File: src/rtl/bitrev_reorder.sv
// Reorders bit-reversed FFT frames into natural order through a ping-pong pair of 2^N-entry banks.
// Output j of a frame is registered 1+j cycles after its last input sample; no backpressure.
module bitrev_reorder #(
  parameter int N = 3,
  parameter int W = 32
) (
  input  logic         clk,
  input  logic         reset,
  input  logic         start_ip,
  input  logic [W-1:0] ip_re,
  input  logic [W-1:0] ip_im,
  output logic [W-1:0] op_re,
  output logic [W-1:0] op_im,
  output logic         op_valid,
  output logic         start_op,
  output logic         frame_err
);

  localparam int DEPTH = 1 << N;

  typedef enum logic {RD_IDLE, RD_DRAIN} rd_state_t;

  logic [2*W-1:0] mem [2*DEPTH];

  logic           wr_active;
  logic           wr_bank;
  logic [N-1:0]   wr_cnt;
  logic           wr_en;
  logic [N-1:0]   wr_addr;
  logic           handoff;

  rd_state_t      rd_state_q, rd_state_d;
  logic [N-1:0]   rd_cnt_q, rd_cnt_d;
  logic           rd_bank_q, rd_bank_d;

  function automatic logic [N-1:0] bitrev(input logic [N-1:0] v);
    logic [N-1:0] r;
    for (int i = 0; i < N; i++) r[i] = v[N-1-i];
    return r;
  endfunction

  // start_ip always wins: it either opens a frame or restarts the current one at k=0.
  always_comb begin
    wr_en   = 1'b0;
    wr_addr = '0;
    handoff = 1'b0;
    if (start_ip) begin
      wr_en = 1'b1;
    end else if (wr_active) begin
      wr_en   = 1'b1;
      wr_addr = bitrev(wr_cnt);
      handoff = (wr_cnt == {N{1'b1}});
    end
  end

  always_ff @(posedge clk or negedge reset) begin
    if (!reset) begin
      wr_active <= 1'b0;
      wr_cnt    <= '0;
      wr_bank   <= 1'b0;
      frame_err <= 1'b0;
    end else begin
      frame_err <= start_ip && wr_active;
      if (start_ip) begin
        wr_active <= 1'b1;
        wr_cnt    <= N'(1);
      end else if (handoff) begin
        wr_active <= 1'b0;
        wr_cnt    <= '0;
        wr_bank   <= ~wr_bank;
      end else if (wr_active) begin
        wr_cnt <= wr_cnt + 1'b1;
      end
    end
  end

  always_ff @(posedge clk) begin
    if (wr_en) mem[{wr_bank, wr_addr}] <= {ip_re, ip_im};
  end

  always_ff @(posedge clk or negedge reset) begin
    if (!reset) begin
      rd_state_q <= RD_IDLE;
      rd_cnt_q   <= '0;
      rd_bank_q  <= 1'b0;
    end else begin
      rd_state_q <= rd_state_d;
      rd_cnt_q   <= rd_cnt_d;
      rd_bank_q  <= rd_bank_d;
    end
  end

  // Equal rates mean a handoff can only coincide with the final read of a drain.
  always_comb begin
    rd_state_d = rd_state_q;
    rd_cnt_d   = rd_cnt_q;
    rd_bank_d  = rd_bank_q;
    case (rd_state_q)
      RD_IDLE: begin
        if (handoff) begin
          rd_state_d = RD_DRAIN;
          rd_cnt_d   = '0;
          rd_bank_d  = wr_bank;
        end
      end
      RD_DRAIN: begin
        if (rd_cnt_q == {N{1'b1}}) begin
          rd_cnt_d = '0;
          if (handoff) rd_bank_d = wr_bank;
          else         rd_state_d = RD_IDLE;
        end else begin
          rd_cnt_d = rd_cnt_q + 1'b1;
        end
      end
      default: rd_state_d = RD_IDLE;
    endcase
  end

  always_ff @(posedge clk or negedge reset) begin
    if (!reset) begin
      op_re    <= '0;
      op_im    <= '0;
      op_valid <= 1'b0;
      start_op <= 1'b0;
    end else begin
      op_valid <= (rd_state_q == RD_DRAIN);
      start_op <= (rd_state_q == RD_DRAIN) && (rd_cnt_q == '0);
      if (rd_state_q == RD_DRAIN) {op_re, op_im} <= mem[{rd_bank_q, rd_cnt_q}];
    end
  end

endmodule
File: config.mk
export PLATFORM = ihp-sg13g2
export DESIGN_NAME = bitrev_reorder
export DESIGN_NICKNAME = d
export VERILOG_FILES = /design/src/rtl/bitrev_reorder.sv
export SDC_FILE = /design/constraint.sdc
export NUM_CORES = 1
export LEC_CHECK = 0
export ABC_AREA = 1
export BUFFER_PORTS_ARGS = -buffer_cell sg13g2_buf_2
export CAP_MARGIN = 20
export CORE_MARGIN = 24
export CORE_UTILIZATION = 48
export CTS_BUF_LIST = sg13g2_buf_2
export DETAILED_ROUTE_END_ITERATION = 10
export HOLD_SLACK_MARGIN = 0.03
export PLACE_DENSITY = 0.66
export SYNTH_ARGS = -nofsm -noshare
export SYNTH_HDL_FRONTEND = slang
export SYNTH_SLANG_ARGS = --single-unit
File: constraint.sdc
create_clock -name clk -period 1.2 [get_ports clk]
set_input_delay 0.12 -clock clk [delete_from_list [all_inputs] [get_ports clk]]
set_output_delay 0.12 -clock clk [all_outputs]
set_load 0.02 [all_outputs]
File: ihp-sg13g2_excerpts/config.mk
# Some lines of ihp-sg13g2/config.mk
# The design's config.mk overrides what is set with ?=.
export DONT_USE_CELLS += \
sg13g2_lgcp_1 \
sg13g2_sighold \
sg13g2_slgcp_1 \
sg13g2_dfrbp_2
export CORE_MARGIN ?= 17.5
export PLACE_DENSITY ?= 0.65
export MIN_ROUTING_LAYER    ?= Metal2
export MAX_ROUTING_LAYER    ?= Metal5
File: ihp-sg13g2_excerpts/tech.lef
# Some lines of ihp-sg13g2/lef/sg13g2_tech.lef
LAYER Metal1
  TYPE ROUTING ;
  DIRECTION HORIZONTAL ;
  PITCH 0.42 ;
  WIDTH 0.16 ;
END Metal1
LAYER Metal2
  TYPE ROUTING ;
  DIRECTION VERTICAL ;
  PITCH 0.48 ;
  WIDTH 0.20 ;
END Metal2
LAYER Metal3
  TYPE ROUTING ;
  DIRECTION HORIZONTAL ;
  PITCH 0.42 ;
  WIDTH 0.20 ;
END Metal3
LAYER Metal4
  TYPE ROUTING ;
  DIRECTION VERTICAL ;
  PITCH 0.48 ;
  WIDTH 0.20 ;
END Metal4
LAYER Metal5
  TYPE ROUTING ;
  DIRECTION HORIZONTAL ;
  PITCH 0.42 ;
  WIDTH 0.20 ;
END Metal5
# Some lines of ihp-sg13g2/lef/sg13g2_stdcell.lef
SITE CoreSite
  CLASS CORE ;
  SIZE 0.48 BY 3.78 ;
END CoreSite
File: ihp-sg13g2_excerpts/setRC.tcl
# Some lines of ihp-sg13g2/setRC.tcl
# kohm/um and pF/um, for estimates until the routed wires are extracted.
set_layer_rc -layer Metal2 -resistance 2.53519E-03 -capacitance 1.69121E-04
set_layer_rc -layer Metal3 -resistance 1.54329E-03 -capacitance 1.82832E-04
set_layer_rc -layer Metal4 -resistance 6.31424E-04 -capacitance 1.66454E-04
set_layer_rc -layer Metal5 -resistance 6.84051E-04 -capacitance 8.57431E-05
set_wire_rc -signal -resistance 2.07259E-03 -capacitance 1.73072E-04
set_wire_rc -clock -resistance 2.48603E-03 -capacitance 1.44812E-04
File: ihp-sg13g2_excerpts/cells.lib
/* Parts of the Liberty data used for synthesis and timing (excerpt, values as in the source). It
   holds, for a selection of cell families, the type with the most total area after synthesis. Some
   cells of the worst setup path after layout are included. Delay tables are given for some arcs of
   that path, cut to the rows and columns near its slews and loads. Other cells, attributes and
   tables are omitted. */
/* ihp-sg13g2/lib/sg13g2_stdcell_typ_1p20V_25C.lib */
library (sg13g2_stdcell_typ_1p20V_25C) {
  delay_model : table_lookup;
  capacitive_load_unit (1,pf);
  leakage_power_unit : "1pW";
  time_unit : "1ns";
  voltage_unit : "1V";
  input_threshold_pct_fall : 50;
  input_threshold_pct_rise : 50;
  nom_temperature : 25;
  nom_voltage : 1.2;
  output_threshold_pct_fall : 50;
  output_threshold_pct_rise : 50;
  slew_lower_threshold_pct_fall : 20;
  slew_lower_threshold_pct_rise : 20;
  slew_upper_threshold_pct_fall : 80;
  slew_upper_threshold_pct_rise : 80;
  operating_conditions (sg13g2_stdcell_typ_1p20V_25C) {
    process : 1;
    temperature : 25;
    voltage : 1.2;
  }
  lu_table_template (TIMING_DELAY_7x7ds1) {
    variable_1 : input_net_transition;
    variable_2 : total_output_net_capacitance;
  }
  cell (sg13g2_buf_8) {
    area : 23.5872;
    cell_leakage_power : 692.69;
    pin (X) {
      direction : "output";
      function : "A";
      timing () {
        related_pin : "A";
        timing_sense : positive_unate;
        timing_type : combinational;
        cell_fall (TIMING_DELAY_7x7ds1) {
          index_1 ("0.0186, 0.0966, 0.174, 0.3294");
          index_2 ("0.001, 0.1872");
          values ( \
            "0.0630408, 0.128584", \
            "0.100198, 0.166951", \
            "0.124937, 0.193854", \
            "0.160674, 0.234479" \
          );
        }
      }
    }
    pin (A) {
      direction : "input";
      capacitance : 0.00856578;
    }
  }
  cell (sg13g2_dfrbpq_1) {
    area : 48.9888;
    cell_leakage_power : 510.516;
    pin (Q) {
      direction : "output";
      function : "IQ";
    }
    pin (CLK) {
      direction : "input";
      capacitance : 0.00276968;
    }
    pin (D) {
      direction : "input";
      capacitance : 0.00141962;
    }
    pin (RESET_B) {
      direction : "input";
      capacitance : 0.00508666;
    }
    ff (IQ,IQN) {
      clear : "RESET_B'";
      clocked_on : "CLK";
      next_state : "D";
    }
  }
  cell (sg13g2_dfrbpq_2) {
    area : 50.8032;
    pin (Q) {
      direction : "output";
      function : "IQ";
      timing () {
        related_pin : "CLK";
        timing_sense : non_unate;
        timing_type : rising_edge;
        cell_rise (TIMING_DELAY_7x7ds1) {
          index_1 ("0.0186, 0.0966, 0.174");
          index_2 ("0.001, 0.0468, 0.078");
          values ( \
            "0.167479, 0.239245, 0.282804", \
            "0.205028, 0.276785, 0.320311", \
            "0.230715, 0.302456, 0.345941" \
          );
        }
      }
    }
    pin (CLK) {
      direction : "input";
      capacitance : 0.00277906;
    }
    pin (D) {
      direction : "input";
      capacitance : 0.00142328;
    }
    pin (RESET_B) {
      direction : "input";
      capacitance : 0.00513072;
    }
    ff (IQ,IQN) {
      clear : "RESET_B'";
      clocked_on : "CLK";
      next_state : "D";
    }
  }
  cell (sg13g2_inv_4) {
    area : 10.8864;
    pin (Y) {
      direction : "output";
      function : "!(A)";
      timing () {
        related_pin : "A";
        timing_sense : negative_unate;
        timing_type : combinational;
        cell_fall (TIMING_DELAY_7x7ds1) {
          index_1 ("0.0186, 0.0966");
          index_2 ("0.001, 0.0936");
          values ( \
            "0.0162646, 0.0721143", \
            "0.0319803, 0.117677" \
          );
        }
      }
    }
    pin (A) {
      direction : "input";
      capacitance : 0.0112211;
    }
  }
  cell (sg13g2_nand2_1) {
    area : 7.2576;
    cell_leakage_power : 81.2456;
    pin (Y) {
      direction : "output";
      function : "!(A*B)";
    }
    pin (A) {
      direction : "input";
      capacitance : 0.00288593;
    }
    pin (B) {
      direction : "input";
      capacitance : 0.00297812;
    }
  }
  cell (sg13g2_nand2_2) {
    area : 10.8864;
    pin (Y) {
      direction : "output";
      function : "!(A*B)";
      timing () {
        related_pin : "B";
        timing_sense : negative_unate;
        timing_type : combinational;
        cell_fall (TIMING_DELAY_7x7ds1) {
          index_1 ("0.0186, 0.0966, 0.174");
          index_2 ("0.001, 0.0468, 0.078");
          values ( \
            "0.0335398, 0.133185, 0.199677", \
            "0.0573555, 0.170153, 0.237361", \
            "0.0707263, 0.201703, 0.271956" \
          );
        }
      }
    }
    pin (A) {
      direction : "input";
      capacitance : 0.00559162;
    }
    pin (B) {
      direction : "input";
      capacitance : 0.00571313;
    }
  }
  cell (sg13g2_nor2_2) {
    area : 10.8864;
    pin (Y) {
      direction : "output";
      function : "!(A+B)";
      timing () {
        related_pin : "A";
        timing_sense : negative_unate;
        timing_type : combinational;
        cell_rise (TIMING_DELAY_7x7ds1) {
          index_1 ("0.0186, 0.0966, 0.174");
          index_2 ("0.001, 0.0234");
          values ( \
            "0.0393946, 0.106203", \
            "0.0627281, 0.136898", \
            "0.0745904, 0.16073" \
          );
        }
      }
    }
    pin (A) {
      direction : "input";
      capacitance : 0.00580332;
    }
    pin (B) {
      direction : "input";
      capacitance : 0.00560432;
    }
  }
  cell (sg13g2_o21ai_1) {
    area : 9.072;
    cell_leakage_power : 126.64;
    pin (Y) {
      direction : "output";
      function : "!((A1+A2)*B1)";
    }
    pin (A1) {
      direction : "input";
      capacitance : 0.00337155;
    }
    pin (A2) {
      direction : "input";
      capacitance : 0.0033406;
    }
    pin (B1) {
      direction : "input";
      capacitance : 0.00320963;
    }
  }
}
# ---- Use of the excerpt's cells after synthesis
# lib_cell count area_um2
set synth_cells_by_type {}
lappend synth_cells_by_type {dfrbpq_1 1101 53936.7}
lappend synth_cells_by_type {nand2_1 1963 14246.7}
lappend synth_cells_by_type {o21ai_1 973 8827.1}
lappend synth_cells_by_type {buf_8 166 3915.5}
lappend synth_cells_by_type {nand2_2 36 391.9}
lappend synth_cells_by_type {nor2_2 18 196.0}
lappend synth_cells_by_type {inv_4 3 32.7}
lappend synth_cells_by_type {{types not in the excerpt (21)} 1680 16540.0}
lappend synth_cells_by_type {{all cells} 5940 98086.4}

# ---- Slew, load and delay along the final worst setup path
# Extracted parasitics: loads include the wires, and delays are computed at the effective capacitance, not at the whole load.
dict set report layout_launch {
  path_kind {register to register}
  launch_clk_at_ns 0.7761
}
# lib_cell arc edge_in_out wire_delay_in_ns input_slew_ns output_load_pF arc_delay_ns
set layout_path_arcs {}
lappend layout_path_arcs {dfrbpq_2 CLK->Q rise->rise 0.0000 0.0539 0.0148 0.2061}
lappend layout_path_arcs {inv_4 A->Y rise->fall 0.0001 0.0433 0.0179 0.0331}
lappend layout_path_arcs {nor2_2 A->Y fall->rise 0.0002 0.0232 0.0171 0.0889}
lappend layout_path_arcs {nand2_2 A->Y rise->fall 0.0001 0.0920 0.0194 0.0956}
lappend layout_path_arcs {buf_1 A->X fall->fall 0.0001 0.0777 0.0064 0.0912}
lappend layout_path_arcs {nor2_2 B->Y fall->rise 0.0001 0.0307 0.0151 0.0783}
lappend layout_path_arcs {nand2_2 B->Y rise->fall 0.0002 0.0785 0.0297 0.1203}
lappend layout_path_arcs {buf_8 A->X fall->fall 0.0003 0.1193 0.0932 0.1373}
lappend layout_path_arcs {buf_8 A->X fall->fall 0.0019 0.0533 0.0181 0.0856}
lappend layout_path_arcs {buf_16 A->X fall->fall 0.0002 0.0233 0.0636 0.0762}
lappend layout_path_arcs {buf_8 A->X fall->fall 0.0016 0.0272 0.0388 0.0802}
lappend layout_path_arcs {o21ai_1 A2->Y fall->rise 0.0010 0.0293 0.0043 0.0858}
dict set report layout_path_end {
  arrival_ns 1.9603
  t_required_ns 1.8530
  setup_slack_ns -0.1073
}

==> metrics.sh <==
FINALWORSTPATHREQUIREDPERIOD_NS=1.31
POST-DP-HPWL_MM=155
CTS_TREE='built'
FIN_HOLD_WS_NS=0.291
CLK_PIN_SLEW_WORST_SETUP_HOLD_PATHS_NS=0.05
NUMBER_OF_ANTENNA_VIOLATIONS_AT_THE_FIRST_CHECK_IN_GLOBAL_ROUTING=1
SYNTH_TOP_AREA_SHARE_PCT=55.0
CRITICAL_PATH.REG2REG.STARTPOINT='wr_active'
REG2REG_DEPTH=11
POWER_DENSITY_RELATIVE_TO_CELL_AREA_nW_PER_UM2=1060
GRT_PASS1_VIAS=46500
SETUP.REG_TO_REG.WORST_SLACK_NS=-0.11
DETAIL_ROUTE.FIRST_PASS.ITERATIONS=5
YS_SEQ_ELEMENTS=1101
FLOORPLAN.IO_PINS=134
SWITCHINGPOWER_uW=37200
REMAINING_DRC_ERRORS=0
FAILED_CHECKS='fanout limit, setup timing'
SYNTH_TOP_CELLS_BY_COUNT='sg13g2_nand2_1 (1963), sg13g2_dfrbpq_1 (1101), sg13g2_o21ai_1 (973), sg13g2_nand3_1 (432), sg13g2_nor2_1 (349)'
SETUP-VIOLATIONS-FINAL=704
PIN_COUNT_OF_THE_BIGGEST_NET_ENTERING_GLOBAL_ROUTING=17
STATUS='complete, but fails checks'
CLOCK_TREE.BUFFER_DEPTH=4
POST-SYNTH-TOP-COUNT-CELL='sg13g2_nand2_1'
FLOORPLAN.ROWS=118
FRACTION_OF_LAYOUT_INSTANCES_USING_A_DRIVE_STRENGTH_ABOVE_1_PCT=20.5
POST-ROUTE-WORST-SETUP-SLACK_NS=-0.107
CTS.HTREE.LEVELS=6
FINAL_MAX_SLEW_VIOL_COUNT=0
CORE_AREA_UM2=201000
FINAL_ANTENNA_NET_COUNT=0
GRT.TOTAL_USAGE_PCT=10.8
POWER.SEQUENTIAL.FRACTION_PCT=57.0
STATIC-LEAKAGE-POWER_uW=5.53
GLOBALPLACE.CONGESTION=0.478
WORSTHOLDPATHTYPE='reg -> reg'
WORST_CLOCK_SKEW_NS=0.0506
INTPOWER_uW=99600
MAXCAPVIOLATIONS=0
CRITICAL_PATH_SOURCE='wr_active'
DIE_Y_UM=500
MIN-DELAY-START='mem[3][62]'
WORSTHOLDENDPOINT='mem[3][62]'
CRIT_PATH_START_KIND='flip-flop'
FLOW.AREA_GROWTH_FROM_SYNTHESIS_PCT=31.7
CRITICAL_PATH.REG2REG.ENDPOINT='mem[3][63]'
ENDPOINT_KIND='flip-flop'
CRITICAL_PATH_REQUIRED_NS=1.85
TIMING.HOLD.WORST_PATH_DEPTH=2
SYNTHFLOPTYPE='sg13g2_dfrbpq_1'
DRV_FANOUT=1
SYNTHDOMINANTAREACELLTYPE='sg13g2_dfrbpq_1'
MAXSLEWHEADROOM_PCT=84.4
REPORT.FINAL.HOLD_VIOL_COUNT=0
DIE_AREA_UM2=250000
SYNTH_SEQ_AREA_SHARE_PCT=55.0
FIN_NETS=8308
CLOCK_LATENCY_NS=0.82
CLKSINKCOUNT=1101
WIRE_LENGTH_OF_THE_FIRST_GLOBAL_ROUTING_PASS_MM=326
ARRIVAL_NS=1.96
CLOCKPOWERSHARE_PCT=11.9
YOSYSUNIQUECELLTYPES=28
YOSYSWARNINGCOUNT=1
N_ANTENNA_CELL=0
DIE_W_UM=500
IO_BUFFERS=133
LOGIC_PWR_SHARE_PCT=31.0
NUMBER_OF_BUFFERS_ADDED_BY_THE_CLOCK_TREE_SYNTHESIS_STEP=347
CRIT_FANOUT=7
SYNTHTOPCELLSBYAREA='sg13g2_dfrbpq_1 (55%), sg13g2_nand2_1 (15%), sg13g2_o21ai_1 (9.0%)'
CLOCK_TREE.ROOT_CELL='sg13g2_buf_2'
SWITCHING_SHARE_PCT=27.2
POSTSYNTHCELLCOUNT=5940
FINAL_MIN_PERIOD_OVER_CLOCK_PERIOD_PCT=109
ROUTE.VIAS.TOTAL=46200
WELL_TAP_COUNT=0
WORSTSETUPPATHTYPE='reg -> reg'
DETAIL_ROUTE.WL_PER_CELL_UM=25.8
FINALWIRELENGTH_MM=217
INITIAL_DRC_COUNT=2545
ACHIEVABLE-FREQUENCY_MHz=765
VDD_DROP_MAX_mV=37.9
SYNTH.CELL_AREA_UM2=98100
RSZ_0062_RAISED_AFTER_GLOBAL_ROUTING='true'
SYNTH.AVG_CELL_AREA_UM2=16.5
FINAL_CORE_UTILIZATION_PCT=64.1
GRT_REMAINING_OVERFLOW=0
POST_DRT_VIA_CELL_RATIO=5.51
WORST_PIN_SLEW_NS=0.392
STARTING_UTILIZATION_OF_THE_CORE_AREA_PCT=48.7
[power by group through the flow]
stage	clock network, uW	logic (uW)	registers [uW]
after floorplan	0	21700	76700
after global placement	0	33200	77800
after detailed placement	0	34000	78200
after CTS	16100	38600	77900
after global routing	18000	46600	79000
final	16300	42400	78000
[sequential cells by signal, summed over array words and instances (netlist names)]
name,flops
frame_err,1
mem,1024
op_im,32
op_re,32
op_valid,1
rd_bank_q,1
rd_cnt_q,3
rd_state_q,1
start_op,1
wr_active,1
wr_bank,1
wr_cnt,3
[per-layer routing]
layer	GRT usage (%)	up-vias	wire length, um
Metal3	17.4	1121	93400
Metal5	0	-	37
Metal2	26.4	21100	115000
Metal4	0.223	5	7960
Metal1	-	24000	-
[critical path, cell delays in order (launching register included)]
cell and delay [ns]:
sg13g2_dfrbpq_2 0.21, sg13g2_inv_4 0.03, sg13g2_nor2_2 0.09, sg13g2_nand2_2 0.10
sg13g2_buf_1 0.09, sg13g2_nor2_2 0.08, sg13g2_nand2_2 0.12, sg13g2_buf_8 0.14
sg13g2_buf_8 0.09, sg13g2_buf_16 0.08, sg13g2_buf_8 0.08, sg13g2_o21ai_1 0.09
[how the worst max path moves through the flow]
stage | cells after the start | slack (ns) | to
after CTS | 1 | -0.17 | op_re[25]
after global placement | 10 | -0.18 | op_im[20]
after global routing | 1 | -0.30 | op_re[25]
after detailed placement | 12 | -0.27 | op_re[25]
final | 11 | -0.11 | mem[3][63]
after floorplan | 13 | 0.09 | mem[7][52]
[cell usage in the layout, fill, tap and decap left out, types with 2 or more instances in the layout]
cell type                n
sg13g2_dlygate4sd3_1   136
sg13g2_nand2b_1         52
sg13g2_nor3_1           29
sg13g2_buf_2           571
sg13g2_and2_1            2
sg13g2_buf_8           348
sg13g2_o21ai_1         973
sg13g2_inv_2            18
sg13g2_nor2_2          117
sg13g2_nand2_2         164
sg13g2_nor3_2           15
sg13g2_dfrbpq_2         71
sg13g2_nor2_1          250
sg13g2_tiehi          1024
sg13g2_nor2b_2           2
sg13g2_a21oi_2          70
sg13g2_a21oi_1         240
sg13g2_inv_4             5
sg13g2_buf_1           431
sg13g2_buf_16          236
sg13g2_buf_4           102
sg13g2_a22oi_1           3
sg13g2_nand3_1         432
sg13g2_dfrbpq_1       1030
sg13g2_inv_1           218
sg13g2_nor2b_1          17
sg13g2_nand2_1        1835
[stage by stage]
step	area (um^2)	cells	worst slack [ns]	power [uW]	TNS, ns
floorplan	106000	6963	0.0854	98300	0
global placement	112000	7583	-0.180	111000	-28.40
detailed placement	112000	7584	-0.272	112000	-49.02
CTS	124000	8333	-0.173	133000	-13.68
global route	129000	8395	-0.304	144000	-121.29
finish	129000	8395	-0.107	137000	-22.23
[repair_timing]
action                                  CTS  global route
setup endpoints to repair               755          1058
gates resized for setup                 557           528
gates cloned                              0             0
endpoints found under the hold margin  1109            40
hold buffers                            131             5
pin swaps                                70           153
setup buffers                           119            69
[layout make-up]
| type | count | area, um^2 |
|---|---|---|
| Tie cell | 1024 | 7430 |
| Sequential cell | 1101 | 54100 |
| Fill cell | 9885 | 72300 |
| Clock inverter | 126 | 708 |
| Timing Repair Buffer | 1447 | 27500 |
| Clock buffer | 377 | 3420 |
| Inverter | 115 | 664 |
| Multi-Input combinational cell | 4205 | 35400 |
[cell families (layout without fill, tap and decap cells)]
group	count (synthesis)	count (layout)	share of synthesized area, %
AO/OA/AOI/OAI	1287	1287	12.0
XOR/XNOR	1	1	0.0148
buffers and inverters	633	2065	10.2
flip-flops	1101	1101	55.0
other	1	1024	0.00740
AND/OR/NAND/NOR	2917	2917	22.8
No activity file was read; power rests on OpenSTA's default activity.
